<file path="src/rtl/regfile_pkg.sv">
// Shared defaults and types for the register file writeback slice.
package regfile_pkg;

  localparam int unsigned DATA_WIDTH = 8;
  localparam int unsigned ADDR_WIDTH = 2;
  localparam int unsigned FIFO_DEPTH = 2;
  localparam int unsigned ZERO_REG   = 0;

  typedef struct packed {
    logic                  we;
    logic [ADDR_WIDTH-1:0] addr;
    logic [DATA_WIDTH-1:0] data;
  } wb_entry_t;

endpackage

</file>
<file path="src/rtl/regfile_writeback_wb_fifo.sv">
// Two-entry writeback FIFO; exposes head for draining and both entries,
// ordered by age, for read bypass.
module wb_fifo #(
  parameter type entry_t = regfile_pkg::wb_entry_t
) (
  input  logic       clk,
  input  logic       reset_n,
  input  logic       push,
  input  entry_t     push_entry,
  input  logic       pop,
  output logic [1:0] count,
  output entry_t     head,
  output entry_t     young,
  output logic       young_vld,
  output entry_t     old,
  output logic       old_vld
);

  entry_t     mem_q [2];
  entry_t     mem_d [2];
  logic       wr_ptr_q, wr_ptr_d;
  logic       rd_ptr_q, rd_ptr_d;
  logic [1:0] count_q, count_d;

  always_comb begin
    mem_d    = mem_q;
    wr_ptr_d = wr_ptr_q;
    rd_ptr_d = rd_ptr_q;
    count_d  = count_q;
    if (push) begin
      mem_d[wr_ptr_q] = push_entry;
      wr_ptr_d        = ~wr_ptr_q;
    end
    if (pop) begin
      rd_ptr_d = ~rd_ptr_q;
    end
    case ({push, pop})
      2'b10:   count_d = count_q + 2'd1;
      2'b01:   count_d = count_q - 2'd1;
      default: count_d = count_q;
    endcase
  end

  always_ff @(posedge clk or negedge reset_n) begin
    if (!reset_n) begin
      mem_q    <= '{default: '0};
      wr_ptr_q <= 1'b0;
      rd_ptr_q <= 1'b0;
      count_q  <= '0;
    end else begin
      mem_q    <= mem_d;
      wr_ptr_q <= wr_ptr_d;
      rd_ptr_q <= rd_ptr_d;
      count_q  <= count_d;
    end
  end

  // Youngest entry sits just behind the write pointer; when full, the
  // write pointer has caught up with the oldest entry.
  assign count     = count_q;
  assign head      = mem_q[rd_ptr_q];
  assign young     = mem_q[~wr_ptr_q];
  assign young_vld = (count_q != 2'd0);
  assign old       = mem_q[wr_ptr_q];
  assign old_vld   = (count_q == 2'd2);

endmodule

</file>
<file path="src/rtl/regfile_writeback.sv">
// Register file with a 2-entry writeback buffer, busy scoreboard and two
// combinational read ports that bypass from buffered writes.
module regfile_writeback #(
  parameter int unsigned DATA_WIDTH = regfile_pkg::DATA_WIDTH,
  parameter int unsigned ADDR_WIDTH = regfile_pkg::ADDR_WIDTH,
  parameter int unsigned FIFO_DEPTH = regfile_pkg::FIFO_DEPTH,
  parameter int unsigned NUM_REGS   = 2**ADDR_WIDTH
) (
  input  logic                  clk,
  input  logic                  reset_n,
  input  logic                  wb_valid,
  output logic                  wb_ready,
  input  logic                  write_enable,
  input  logic [ADDR_WIDTH-1:0] wb_addr,
  input  logic [DATA_WIDTH-1:0] wb_data,
  input  logic                  hold,
  input  logic                  issue_valid,
  input  logic [ADDR_WIDTH-1:0] issue_addr,
  input  logic [ADDR_WIDTH-1:0] rd_addr_a,
  output logic [DATA_WIDTH-1:0] rd_data_a,
  output logic                  rd_busy_a,
  input  logic [ADDR_WIDTH-1:0] rd_addr_b,
  output logic [DATA_WIDTH-1:0] rd_data_b,
  output logic                  rd_busy_b,
  output logic [NUM_REGS-1:0]   busy_vector,
  output logic [1:0]            fifo_count
);

  import regfile_pkg::*;

  localparam logic [ADDR_WIDTH-1:0] R0 = ADDR_WIDTH'(ZERO_REG);

  typedef struct packed {
    logic                  we;
    logic [ADDR_WIDTH-1:0] addr;
    logic [DATA_WIDTH-1:0] data;
  } entry_t;

  entry_t     push_entry, head, young, old;
  logic       young_vld, old_vld;
  logic [1:0] count;
  logic       accept, drain;

  logic [NUM_REGS-1:0][DATA_WIDTH-1:0] regs_q, regs_d;
  logic [NUM_REGS-1:0]                 busy_q, busy_d;

  assign wb_ready   = (count != 2'd2);
  assign accept     = wb_valid && wb_ready;
  assign drain      = !hold && (count != 2'd0);
  assign push_entry = '{we: write_enable, addr: wb_addr, data: wb_data};

  wb_fifo #(
    .entry_t(entry_t)
  ) u_fifo (
    .clk       (clk),
    .reset_n   (reset_n),
    .push      (accept),
    .push_entry(push_entry),
    .pop       (drain),
    .count     (count),
    .head      (head),
    .young     (young),
    .young_vld (young_vld),
    .old       (old),
    .old_vld   (old_vld)
  );

  always_comb begin
    regs_d = regs_q;
    if (drain && head.we && (head.addr != R0)) begin
      regs_d[head.addr] = head.data;
    end
  end

  // Clear-on-accept is applied first so a same-edge issue to that register wins.
  always_comb begin
    busy_d = busy_q;
    if (accept) begin
      busy_d[wb_addr] = 1'b0;
    end
    if (issue_valid && (issue_addr != R0)) begin
      busy_d[issue_addr] = 1'b1;
    end
  end

  always_ff @(posedge clk or negedge reset_n) begin
    if (!reset_n) begin
      regs_q <= '0;
      busy_q <= '0;
    end else begin
      regs_q <= regs_d;
      busy_q <= busy_d;
    end
  end

  function automatic logic [DATA_WIDTH-1:0] read_port(input logic [ADDR_WIDTH-1:0] a);
    if (a == R0) begin
      return '0;
    end else if (young_vld && young.we && (young.addr == a)) begin
      return young.data;
    end else if (old_vld && old.we && (old.addr == a)) begin
      return old.data;
    end else begin
      return regs_q[a];
    end
  endfunction

  always_comb begin
    rd_data_a = read_port(rd_addr_a);
    rd_data_b = read_port(rd_addr_b);
  end

  assign rd_busy_a   = busy_q[rd_addr_a];
  assign rd_busy_b   = busy_q[rd_addr_b];
  assign busy_vector = busy_q;
  assign fifo_count  = count;

endmodule

</file>
<file path="config.mk">
export PLATFORM = asap7
export DESIGN_NAME = regfile_writeback
export DESIGN_NICKNAME = d
export VERILOG_FILES = /design/src/rtl/regfile_pkg.sv /design/src/rtl/regfile_writeback_wb_fifo.sv /design/src/rtl/regfile_writeback.sv
export SDC_FILE = /design/constraint.sdc
export NUM_CORES = 1
export LEC_CHECK = 0
export ABC_AREA = 1
export BUFFER_PORTS_ARGS = -buffer_cell BUFx2_ASAP7_75t_R
export CAP_MARGIN = 10
export CORE_MARGIN = 3
export CORE_UTILIZATION = 43
export CORNER = TC
export CTS_CLUSTER_SIZE = 12
export DETAILED_ROUTE_END_ITERATION = 8
export GPL_TIMING_DRIVEN = 0
export PLACE_DENSITY = 0.68
export SYNTH_ARGS = -nofsm -noshare
export SYNTH_HDL_FRONTEND = slang
export SYNTH_SLANG_ARGS = --single-unit
</file>
<file path="constraint.sdc">
# times in ps, capacitances in fF
create_clock -name clk -period 270 [get_ports clk]
set_input_delay 27 -clock clk [delete_from_list [all_inputs] [get_ports clk]]
set_output_delay 27 -clock clk [all_outputs]
set_load 1 [all_outputs]
</file>
* Word level (Yosys, flattened, before mapping)
Index checks and enable logic that the tools add are counted.
** Word-level totals
- Register bits :: 62
- Output and inout port bits :: 25
- Word-level logic and storage cells :: 102
** Operators by class
- Add/subtract/negate cells :: 2
- $lt $le $gt $ge :: 12
- Equal/unequal tests :: 8
- Mux-type cells :: 36
- Bitwise gates (word level) :: 8
- Reduce and logical (&&, ||, !) cells :: 22
** Operators with widths (count)
- $mux 11 :: 10
- $mux 8 :: 9
- $bmux 8 s2 :: 2
- $bwmux 32 :: 1
- $bwmux 22 :: 1
- $demux 8 s2 :: 1
- $logic_and 1x1->1 :: 15
- $lt 2x3->1 const B :: 5
- $demux 11 s1 :: 1
- $eq 2x2->1 :: 4
- $mux 4 :: 2
- $reduce_bool 2->1 :: 4
- $ge 2x1->1 const B :: 3
- $ge 2x2->1 const B :: 3
- $not 1->2 :: 3
- $and 4x4->4 :: 1
- $bmux 1 s2 :: 2
- $demux 1 s2 :: 2
- $eq 2x2->1 const B :: 2
- $logic_not 2->1 :: 2
- $mux 1 :: 4
- $not 4->4 :: 1
- $or 4x4->4 :: 1
- $pmux 2 s2 :: 1
- 7 further kinds :: 8

* Longest topological paths before layout
Gate-level depths: netlist (run 1).
- Word-level depth :: 9
- Mapped depth :: 9
- Gate-level depth less buffers :: 8

* Hierarchy
From an unflattened synthesis (run 1), not the netlist that was laid out.
** Second synthesis, totals
- Cells, all modules :: 521
- Area, all modules :: 64.954 µm²
** Modules (own cells, without submodules)
- regfile_writeback :: instances 1, cells an instance 341, area each 41.043 µm², sequential area each 10.614 µm²
- wb_fifo :: instances 1, cells an instance 180, area each 23.911 µm², sequential area each 9.856 µm²

* Least setup slack after synthesis (run 1)
No wires, ideal clock.
- Kind :: register -> register
- Start :: reg u_fifo.count_q[0], in the netlist u_fifo.count[0]
- End :: reg regs_q[20] (netlist name)
- Library setup time :: 27.9 ps
- Data arrival time :: 254.3 ps
- Path slack :: -12.2 ps
- Stages on the path, launching flop included :: 10
- Buffers on the path :: 1
- Clock period less this slack :: 282.2 ps
- Path through :: DFFASRHQNx1 > NAND2x2 > INVx4 > NOR2x2 > NAND2x2 > NOR2x2 > BUFx6f > NAND2x2 > NAND2x2 > OAI21x1
** On the way
- Word-level cells in the longest chain between the ends :: 4
** RTL lines
- from (decl) :: RTL line regfile_writeback_wb_fifo.sv:23 : logic [1:0] count_q, count_d;
- from (signal assigned) :: RTL line regfile_writeback_wb_fifo.sv:54 : count_q <= count_d;
- $reduce_bool 2->1 :: RTL line regfile_writeback.sv:49 : assign drain = !hold && (count != 2'd0);
- $logic_and 1x1->1 :: RTL line regfile_writeback.sv:49
- $logic_and 1x1->1 (2 in series) :: RTL line regfile_writeback.sv:70 : if (drain && head.we && (head.addr != R0)) begin
- to (signal assigned) :: RTL line regfile_writeback.sv:91 : regs_q <= regs_d;
- to (decl) :: RTL line regfile_writeback.sv:44 : logic [NUM_REGS-1:0][DATA_WIDTH-1:0] regs_q, regs_d;
No other way between the ends.
A chain may end at the register's enable or synchronous reset.

* Final worst setup path (run 1)
- Start :: reg u_fifo.wr_ptr_q
- End :: out rd_data_b[0]
** On the way
- Word-level cells in the longest chain between the ends :: 9
** RTL lines
- from (decl) :: RTL line regfile_writeback_wb_fifo.sv:21 : logic wr_ptr_q, wr_ptr_d;
- from (signal assigned) :: RTL line regfile_writeback_wb_fifo.sv:52 : wr_ptr_q <= wr_ptr_d;
- $not 1->2 (not written as such) / $not 1->1 (equally long branches) :: RTL line regfile_writeback_wb_fifo.sv:64, regfile_writeback_wb_fifo.sv:62
- $mux 11 (not written as such) / $not 1->2 (equally long branches) :: RTL line regfile_writeback_wb_fifo.sv:64, regfile_writeback_wb_fifo.sv:62
- $mux 11, on equally long branches (2 in series) :: RTL line regfile_writeback_wb_fifo.sv:64, regfile_writeback_wb_fifo.sv:62
- $eq 2x2->1, or another cell as far along :: RTL line regfile_writeback.sv:101 : end else if (old_vld && old.we && (old.addr == a)) begin
- $logic_and 1x1->1, or another cell as far along :: RTL line regfile_writeback.sv:101
- $mux 8 / $logic_and 1x1->1 (equally long branches) :: RTL line regfile_writeback.sv:101, regfile_writeback.sv:99
- $mux 8 * :: RTL line regfile_writeback.sv:99 : end else if (young_vld && young.we && (young.addr == a)) begin
- $mux 8 * :: RTL line regfile_writeback.sv:97 : if (a == R0) begin
- to (decl) :: RTL line regfile_writeback.sv:23 : output logic [DATA_WIDTH-1:0] rd_data_b,
Mark *: on every way between the ends. The rest lies on a longest branch, timed or not. The select of a mux whose other input is x is not followed.

==> flow_summary_export.csv, run 1 <==
group,metric,value,unit
power_and_ir_drop,power.density,25160,nW/um^2
logic_synthesis,synthFlopType,"DFFASRHQNx1",
outcome,violations,"negative setup slack",
route,ant_nets,0,
power_and_ir_drop,p_leak,59.77,nW
timing,layout_min_cycle_time,364.5,ps
cts,max-clock-path-buffers,2,
worst_setup_path,reg2reg_slack,-19,ps
worst_setup_path,cp-startpoint,"u_fifo.wr_ptr_q",
worst_setup_path,rr_endpoint,"regs_q[20]",
timing,fin_crit_sh,135.0,%
cts,clkTransAtPathRegs,33,ps
worst_setup_path,critPathMaxFanout,8,
place,port_buffers,45,
timing,hold_viol,0,
worst_setup_path,crit_required,243,ps
timing,worstMarginPinSlew,246.5,ps
route,wirelength,1560,um
logic_synthesis,yosysSeqAreaShare,32.02,%
logic_synthesis,synth_top_area_share,32.02,%
global_route,overflow,0,
die,num_rows,44,
cts,root_buffer,"BUFx4",
cts,clkLatencyLatePin,63,ps
logic_synthesis,yosysTopAreaCell,"DFFASRHQNx1",
layout,final_cells,758,
timing,skew,3.897,ps
layout,ff_latch_area,20.47,sq um
route,first_pass_iters,4,
timing,fmax,2744,MHz
logic_synthesis,async_flop_share,100.0,%
route,drc_errors,0,
outcome,status,"complete, but fails checks",
layout,nNetsFinal,691,
place,dp.cells,692,
global_route,grt_pass1_wl,2481,um
worst_setup_path,arrival,337,ps
logic_synthesis,netlist_instances,506,
global_route,grt_pass1_vias,4687,
route,routedWlPerCell,2.058,um
route,drt_iter0_drc,78,
logic_synthesis,yosys_warnings,1,
timing,tns,-1706,ps
worst_setup_path,endpoint,"rd_data_b[0]",
flow_run,cap_violations,0,
layout,num_antenna_cells,0,
global_route,grt_usage,5.839,%
layout,area_growth,25.98,%
timing,hold_slack,6.642,ps
worst_setup_path,path_class,"register to output port",
die,core_region_area,144.3,sq um
logic_synthesis,synth_cell_types,28,
layout,drive_gt1_share,32.84,%
worst_setup_path,ff2ff_path_depth,10,
logic_synthesis,ys_ff_latch,54,
timing,rsz0062_at_grt,"true",
global_route,grt_start_max_net_pins,55,
die,die_w,18.19,um
global_route,m4_usage,1.946,%
global_route,gr-usage-m2,12.58,%
logic_synthesis,yosysMostFrequentCell,"AO21x1",
timing,fin_ws,-94.46,ps
place,hpwl,1237,um
die,io_pins,47,
logic_synthesis,netlist_area,63.93,sq um
route,vias,5050,
min_path,hold_class,"input pin to register",
cts,cts_tree,"done",
logic_synthesis,ys_top_cells_by_count,"AO21x1 (68), NOR2x1 (61), NAND2x1 (59)",
worst_setup_path,cp-start-kind,"register",
layout,finalCoreUtilization,55.80,%
layout,multi_input_area,39.57,sq um
place,gp_congestion,0.5798,
die,fp.dieH,18.19,um
power_and_ir_drop,ir_drop,0.005965,V
die,die_area,331.0,sq um
worst_setup_path,critPathCaptureType,"output port",
global_route,grtUsagem3,12.12,%
die,initial_core_util,44.29,%
worst_setup_path,rr_startpoint,"u_fifo.rd_ptr_q",
timing,slew_violations,0,
timing,setup_viol_count_final,37,
timing,slew_headroom,22.97,%
cts,cts_made_buffers,5,
route,viasPerCell,6.662,
global_route,grt-busiest-layer,"M2",
logic_synthesis,synth.top_cells.by_area,"DFFASRHQNx1 (32%), OAI21x1 (10%), AO21x1 (9.3%)",
cts,cts.sinks,54,
layout,n_fill_cell,791,
cts,cts_max_level,2,
logic_synthesis,syn_avg_cell_area,0.1263,sq um
cell type report:
class,count,share of cell area (%)
plain buffers,23,3.494
flip-flops and latches,54,25.42
multi-input cells,374,49.13
inverters,54,3.186
tie cells,54,2.933
clock buffers,5,0.6336
clock inverters,3,0.6155
well taps,88,3.186
repair buffers,103,11.40
layout by cell type (no fill, tap or decap), drive strengths merged:
cell type  instances
OA21              19
NOR2              68
NAND2             68
OAI22              2
AO221              2
TIEHI             54
OR3                5
OA22               1
DFFASRHQN         54
CKINVDC            1
AOI21             47
XOR2              12
OAI21             55
AND2              12
BUF              131
AO22              10
AO21              68
INV               56
AO32               2
XNOR2              1
AND3               2
repair_timing:
action | in CTS | in global routing
gates resized for setup | 38 | 9
setup buffers | 27 | 4
endpoints found under the hold margin | 25 | 0
hold buffers | 25 | 0
setup endpoints to repair | 45 | 53
pin swaps | 32 | 10
cloned | 2 | 0
routing by layer:
layer | wire length (um) | share of wire (%)
M2 | 555 | 36
M3 | 786 | 50
M4 | 155 | 9.9
M5 | 63 | 4.0
M6 | 0 | 0
M7 | 0 | 0
worst max-delay path: stages, from the launching register on:
cell and delay, ps:
DFFASRHQNx1 65, BUFx6f 26, BUFx12f 21, NAND2x2 11, OAI21x1 21, XOR2x2 42
NOR2x2 24, NAND2x1 24, AOI21x1 13, BUFx3 21
per-stage QoR:
| stage | total power, W | setup WS [ps] | area, sq um |
|---|---|---|---|
| floorplan | 0.001538 | -8.433 | 66.60 |
| global placement | 0.001710 | -40.15 | 72.45 |
| detailed placement | 0.001729 | -40.72 | 72.45 |
| CTS | 0.002006 | -93.85 | 79.68 |
| global route | 0.002108 | -106.5 | 80.54 |
| finish | 0.002026 | -94.46 | 80.54 |
logic make-up (layout without fill, tap and decap cells):
| logic type | Yosys count | after routing | share of synthesized area (%) |
|---|---|---|---|
| AOI/OAI and AO/OA | 206 | 206 | 34.50 |
| and+or+nand+nor | 155 | 155 | 22.67 |
| buffers and inverters | 77 | 188 | 7.480 |
| DFF | 54 | 54 | 32.02 |
| xor gates and xnor gates | 13 | 13 | 3.261 |
| other | 1 | 54 | 0.06842 |
registers in the layout (all words and copies together) (netlist names):
register         flops
regs_q              24
busy_vector          4
u_fifo.count         2
u_fifo.rd_ptr_q      1
u_fifo.mem_q        22
u_fifo.wr_ptr_q      1
how the worst min path moves through the flow:
stage                          start               end  slack [ps]  cells past startpoint
after global routing      wb_addr[0]  u_fifo.mem_q[19]           6                      3
after floorplan              reset_n    busy_vector[0]           6                      0
final                     wb_addr[0]  u_fifo.mem_q[19]           7                      3
after detailed placement  wb_data[1]  u_fifo.mem_q[12]          53                      2
after CTS                 wb_addr[0]  u_fifo.mem_q[19]           6                      3
after global placement    wb_data[1]   u_fifo.mem_q[1]          53                      2
power breakdown:
part / total (W) / switching (W) / internal [W] / leakage (nW)
logic: 0.00139 / 0.000762 / 0.000628 / 49.5
clock network: 0.000130 / 0.0000888 / 0.0000408 / 0.944
registers: 0.000506 / 0.000110 / 0.000396 / 9.38
total: 0.00203 / 0.000961 / 0.00107 / 59.8
Power figures use the tool's default switching activity.
==> inputs of run 2 (changes only) <==
Settings changed: BUFFER_PORTS_ARGS -buffer_cell BUFx2_ASAP7_75t_R to unset, DONT_BUFFER_PORTS set to 1, PLACE_DENSITY 0.68 to unset, SKIP_LAST_GASP set to 1.
==> flow_summary_export.csv, run 2 (synthesis gave the netlist of run 1 again) <==
group,metric,value,unit
outcome,status,"complete, but fails checks",
outcome,violations,"negative setup slack",
worst_setup_path,critPathCaptureType,"output port",
layout,drive_gt1_share,30.22,%
global_route,grt_pass1_wl,2501,um
route,first_pass_iters,4,
timing,rsz0062_at_grt,"true",
cts,cts.sinks,54,
flow_run,cap_violations,0,
route,ant_nets,0,
worst_setup_path,crit_required,243,ps
die,fp.dieH,18.19,um
cts,root_buffer,"BUFx4",
timing,hold_viol,0,
cts,clkTransAtPathRegs,32,ps
global_route,grt_start_max_net_pins,55,
worst_setup_path,critPathMaxFanout,8,
route,routedWlPerCell,2.212,um
layout,stdcell_area,77.96,sq um
layout,final_common_cell,"AO21x1",
layout,finalCoreUtilization,54.01,%
timing,layout_min_cycle_time,345.0,ps
place,gp_congestion,0.5568,
cts,clkLatencyLatePin,63,ps
place,port_buffers,0,
place,place_area,69.17,sq um
timing,fin_ws,-74.99,ps
cts,cts_max_level,2,
power_and_ir_drop,power.density,25270,nW/um^2
worst_setup_path,arrival,318,ps
global_route,overflow,0,
power_and_ir_drop,p_leak,56.19,nW
die,die_w,18.19,um
route,viasPerCell,6.866,
timing,fin_crit_sh,127.8,%
layout,layout_common_cells,"AO21x1 (68), NOR2x1 (56), OAI21x1 (55), DFFASRHQNx1 (54), TIEHIx1 (54)",
die,num_rows,44,
timing,fmax,2899,MHz
route,drc_errors,0,
timing,setup_viol_count_final,32,
die,initial_core_util,44.29,%
layout,regMostFlops,"regs_q",
place,hpwl,1276,um
worst_setup_path,cp-start-kind,"register",
global_route,grt_usage,5.973,%
global_route,grt_pass1_vias,4677,
cts,cts_made_buffers,5,
timing,slew_violations,0,
route,drt_iter0_drc,146,
power_and_ir_drop,ir_drop,0.006728,V
route,vias,5012,
layout,nNetsFinal,663,
timing,worstMarginPinSlew,270.7,ps
die,core_region_area,144.3,sq um
layout,area_growth,21.94,%
layout,num_antenna_cells,0,
timing,slew_headroom,15.41,%
die,die_area,331.0,sq um
cts,cts_tree,"done",
layout,largest_reg_flops,24,
cts,max-clock-path-buffers,2,
timing,skew,5.607,ps
route,wirelength,1615,um
die,io_pins,47,
min_path,hold_class,"input pin to asynchronous set/reset pin",
worst_setup_path,path_class,"register to output port",
==> run 2: worst paths after layout <==
check	from	endpoint	slack [ps]	cells after the start
setup / recovery	u_fifo.wr_ptr_q	rd_data_a[0]	-75	8
hold / removal	reset_n	regs_q[29]	2	1
setup reg to reg	u_fifo.rd_ptr_q	regs_q[22]	-12	10
hold reg to reg	regs_q[14]	regs_q[14]	65	1
max in group asynchronous	reset_n	u_fifo.mem_q[10]	202	1
min in group clk	hold	u_fifo.rd_ptr_q	4	3
==> run 2: stage by stage <==
step           total power, W  setup TNS [ps]  setup WS [ps]  std cells  hold slack, ps
5_1_grt              0.002053           -1678         -91.16        730           2.048
3_5_place_dp         0.001679          -848.4         -38.22        647           7.888
6_report             0.001970           -1267         -74.99        730           2.421
2_1_floorplan        0.001538          -41.91         -8.433        559           5.837
3_3_place_gp         0.001664          -745.0         -36.54        647           8.169
4_1_cts              0.001942           -1229         -74.24        719          0.1271
==> run 2: worst max-delay path, stage by stage, from the launching register on <==
cell and delay [ps]:
DFFASRHQNx1 65, BUFx6f 26, BUFx12f 21, NAND2x2 11, OAI21x1 21, XOR2x2 42
NOR2x2 24, NAND2x1 23, AOI21x1 17
==> run 2: final cells by class <==
cell class,count,area [sq um]
Sequential cell,54,20.47
Multi-Input combinational cell,374,39.75
Inverter,54,2.537
Tie cell,54,2.362
Fill cell,837,66.38
Tap cell,88,2.566
Timing Repair Buffer,75,6.692
Buffer,23,2.756
Clock buffer,6,0.6853
Clock inverter,2,0.1458
==> run 2: routing by layer <==
layer | vias up | wire [um] | global-route usage [%]
M2 | 2835 | 592 | 12.85
M5 | 5 | 45 | 1.445
M7 | - | 1 | 0
M6 | 4 | 1 | 0
M4 | 38 | 171 | 2.721
M1 | 1889 | - | -
M3 | 241 | 803 | 11.91
==> run 2: timing repair <==
| action | 4_1_cts | 5_1_grt |
|---|---|---|
| endpoints found under the hold margin | 83 | 8 |
| hold buffers | 39 | 4 |
| pin swaps | 22 | 18 |
| resized for setup | 18 | 16 |
| gates cloned | 3 | 0 |
| setup buffers | 22 | 7 |
| setup endpoints to repair | 60 | 54 |
==> run 2: power breakdown <==
part / total [W] / leakage [nW] / internal [W] / switching [W]
registers: 0.000505 / 9.38 / 0.000396 / 0.000109
clock network: 0.000129 / 0.989 / 0.0000493 / 0.0000795
logic: 0.00134 / 45.8 / 0.000582 / 0.000754
total: 0.00197 / 56.2 / 0.00103 / 0.000942
==> inputs of run 3 (changes only) <==
Settings changed: CELL_PAD_IN_SITES_DETAIL_PLACEMENT set to 1, CELL_PAD_IN_SITES_GLOBAL_PLACEMENT set to 2, CORE_UTILIZATION 43 to 38, PLACE_DENSITY_LB_ADDON set to 0.1, SLEW_MARGIN set to 20.
==> flow_summary_export.csv, run 3 (synthesis gave the netlist of run 1 again) <==
group,metric,value,unit
cts,cts_tree,"done",
route,wirelength,1809,um
die,die_area,359.9,sq um
place,port_buffers,0,
layout,ff_latch_area,20.47,sq um
outcome,status,"complete, but fails checks",
die,io_pins,47,
cts,cts_max_level,2,
route,viasPerCell,6.645,
timing,setup_viol_count_final,40,
layout,nNetsFinal,677,
worst_setup_path,cp-start-kind,"register",
layout,n_fill_cell,1143,
power_and_ir_drop,combPwrFrac,69.4,%
worst_setup_path,crit_required,243,ps
cts,cts.sinks,54,
worst_setup_path,rr_startpoint,"u_fifo.mem_q[10]",
timing,layout_min_cycle_time,345.6,ps
layout,num_antenna_cells,0,
power_and_ir_drop,p_switching,0.0009709,W
layout,stdcell_area,80.42,sq um
outcome,violations,"negative setup slack",
power_and_ir_drop,p_clk_share,6.0,%
cts,cts_made_buffers,5,
cts,clkTransAtPathRegs,32,ps
layout,area_growth,25.79,%
timing,slew_headroom,62.24,%
layout,multi_input_area,39.82,sq um
layout,final_common_cell,"AO21x1",
route,vias,4984,
cts,clkLatencyLatePin,63,ps
min_path,holdPathEnd,"busy_vector[3]",
worst_setup_path,path_class,"register to output port",
die,fp.dieH,18.97,um
route,first_pass_iters,4,
global_route,overflow,0,
global_route,grt_start_max_net_pins,55,
layout,drive_gt1_share,32.16,%
route,ant_nets,0,
timing,fmax,2893,MHz
die,core_region_area,163.8,sq um
min_path,hold_path_depth,3,
worst_setup_path,ff2ff_path_depth,10,
power_and_ir_drop,power.density,25280,nW/um^2
timing,slew_violations,0,
layout,largest_reg_flops,24,
route,wl_m2,726,um
worst_setup_path,rr_endpoint,"regs_q[26]",
worst_setup_path,reg2reg_slack,-27,ps
min_path,hold_start,"wb_valid",
timing,rsz0062_at_grt,"true",
route,drc_errors,0,
route,wl_m4,112,um
die,num_rows,47,
timing,fin_crit_sh,128.0,%
place,hpwl,1364,um
cts,root_buffer,"BUFx4",
worst_setup_path,critPathCaptureType,"output port",
worst_setup_path,arrival,319,ps
power_and_ir_drop,cell_internal_pwr,0.001062,W
timing,worstMarginPinSlew,120.8,ps
route,routedWlPerCell,2.412,um
die,initial_core_util,39.04,%
worst_setup_path,critPathMaxFanout,8,
power_and_ir_drop,seqPwrFrac,24.6,%
timing,skew,5.660,ps
global_route,grt_pass1_vias,4745,
route,m3_length,909,um
global_route,grt_pass1_wl,2735,um
timing,fin_ws,-75.61,ps
timing,hold_viol,0,
layout,regMostFlops,"regs_q",
flow_run,cap_violations,0,
cts,max-clock-path-buffers,2,
place,place_area,69.34,sq um
power_and_ir_drop,switching_share,47.77,%
layout,layout_common_cells,"AO21x1 (67), NOR2x1 (56), OAI21x1 (55)",
power_and_ir_drop,total_power,0.002033,W
power_and_ir_drop,ir_drop,0.006088,V
global_route,grt_usage,5.979,%
place,gp_congestion,0.5623,
route,drt_iter0_drc,89,
layout,finalCoreUtilization,49.11,%
power_and_ir_drop,p_leak,60.41,nW
min_path,hold_class,"input pin to register",
die,die_w,18.97,um
## run 3: cell types whose count changed in the layout (fill, tap and decap cells not counted), moves of 2 or more
cell / before / now
BUFx6f: 21 / 26
BUFx2: 52 / 54
INVx4: 1 / 3
BUFx3: 21 / 25
BUFx12f: 2 / 5
## run 3: repair_timing
action                                  4_1_cts  5_1_grt
pin swaps                                    21       15
endpoints found under the setup margin       60       58
setup buffers                                30        9
cloned                                        2        0
hold endpoints to repair                     83       11
hold buffers                                 43        3
gates resized for setup                      25       20
## run 3: area by class of cell
type                            instances  area share (%)
Multi-Input combinational cell        374           49.51
Sequential cell                        54           25.45
Timing Repair Buffer                   89           11.00
Buffer                                 23           3.553
Tap cell                               94           3.408
Inverter                               54           3.209
Tie cell                               54           2.937
Clock buffer                            6          0.7252
Clock inverter                          2          0.1994
## run 3: per-layer routing
| layer | GRT usage (%) | vias to the layer above | share of wire [%] |
|---|---|---|---|
| M1 | - | 1917 | - |
| M2 | 13.00 | 2828 | 40 |
| M3 | 12.54 | 194 | 50 |
| M4 | 1.738 | 45 | 6.2 |
| M5 | 1.483 | 0 | 3.4 |
| M6 | 0 | 0 | 0 |
| M7 | 0 | - | 0 |
## run 3: worst max-delay path by stage
| stage | slack (ps) | cells past startpoint | endpoint | start |
|---|---|---|---|---|
| global placement | -47 | 6 | regs_q[20] | u_fifo.rd_ptr_q |
| detailed placement | -49 | 6 | regs_q[20] | u_fifo.rd_ptr_q |
| CTS | -79 | 9 | rd_data_a[4] | u_fifo.wr_ptr_q |
| global route | -90 | 9 | rd_data_b[0] | u_fifo.wr_ptr_q |
| floorplan | -8 | 9 | regs_q[20] | u_fifo.count[0] |
| finish | -76 | 9 | rd_data_a[7] | u_fifo.wr_ptr_q |
## run 3: metrics by stage
stage	std cells	hold slack (ps)	TNS, ps	setup WS [ps]
2_1_floorplan	559	5.837	-41.91	-8.433
3_3_place_gp	653	8.137	-975.5	-47.48
3_5_place_dp	653	7.905	-1095	-48.54
4_1_cts	736	0.6387	-1455	-79.06
5_1_grt	750	1.431	-2044	-89.65
6_report	750	1.978	-1650	-75.61
## run 3: critical path, stage by stage (launching register included)
cell and delay (ps):
DFFASRHQNx1 65, BUFx6f 27, INVx3 17, BUFx6f 20
NOR2x1 10, OAI21x1 22, AOI21x1 18, NAND2x2 32
OAI21x1 18, AOI21x1 25
## run 3: power groups by stage
stage	logic [W]	registers [W]	clock network (W)
global route	0.00148	0.000508	0.000131
detailed placement	0.00117	0.000525	0
CTS	0.00137	0.000500	0.000124
global placement	0.00115	0.000523	0
floorplan	0.00103	0.000509	0
finish	0.00141	0.000500	0.000123
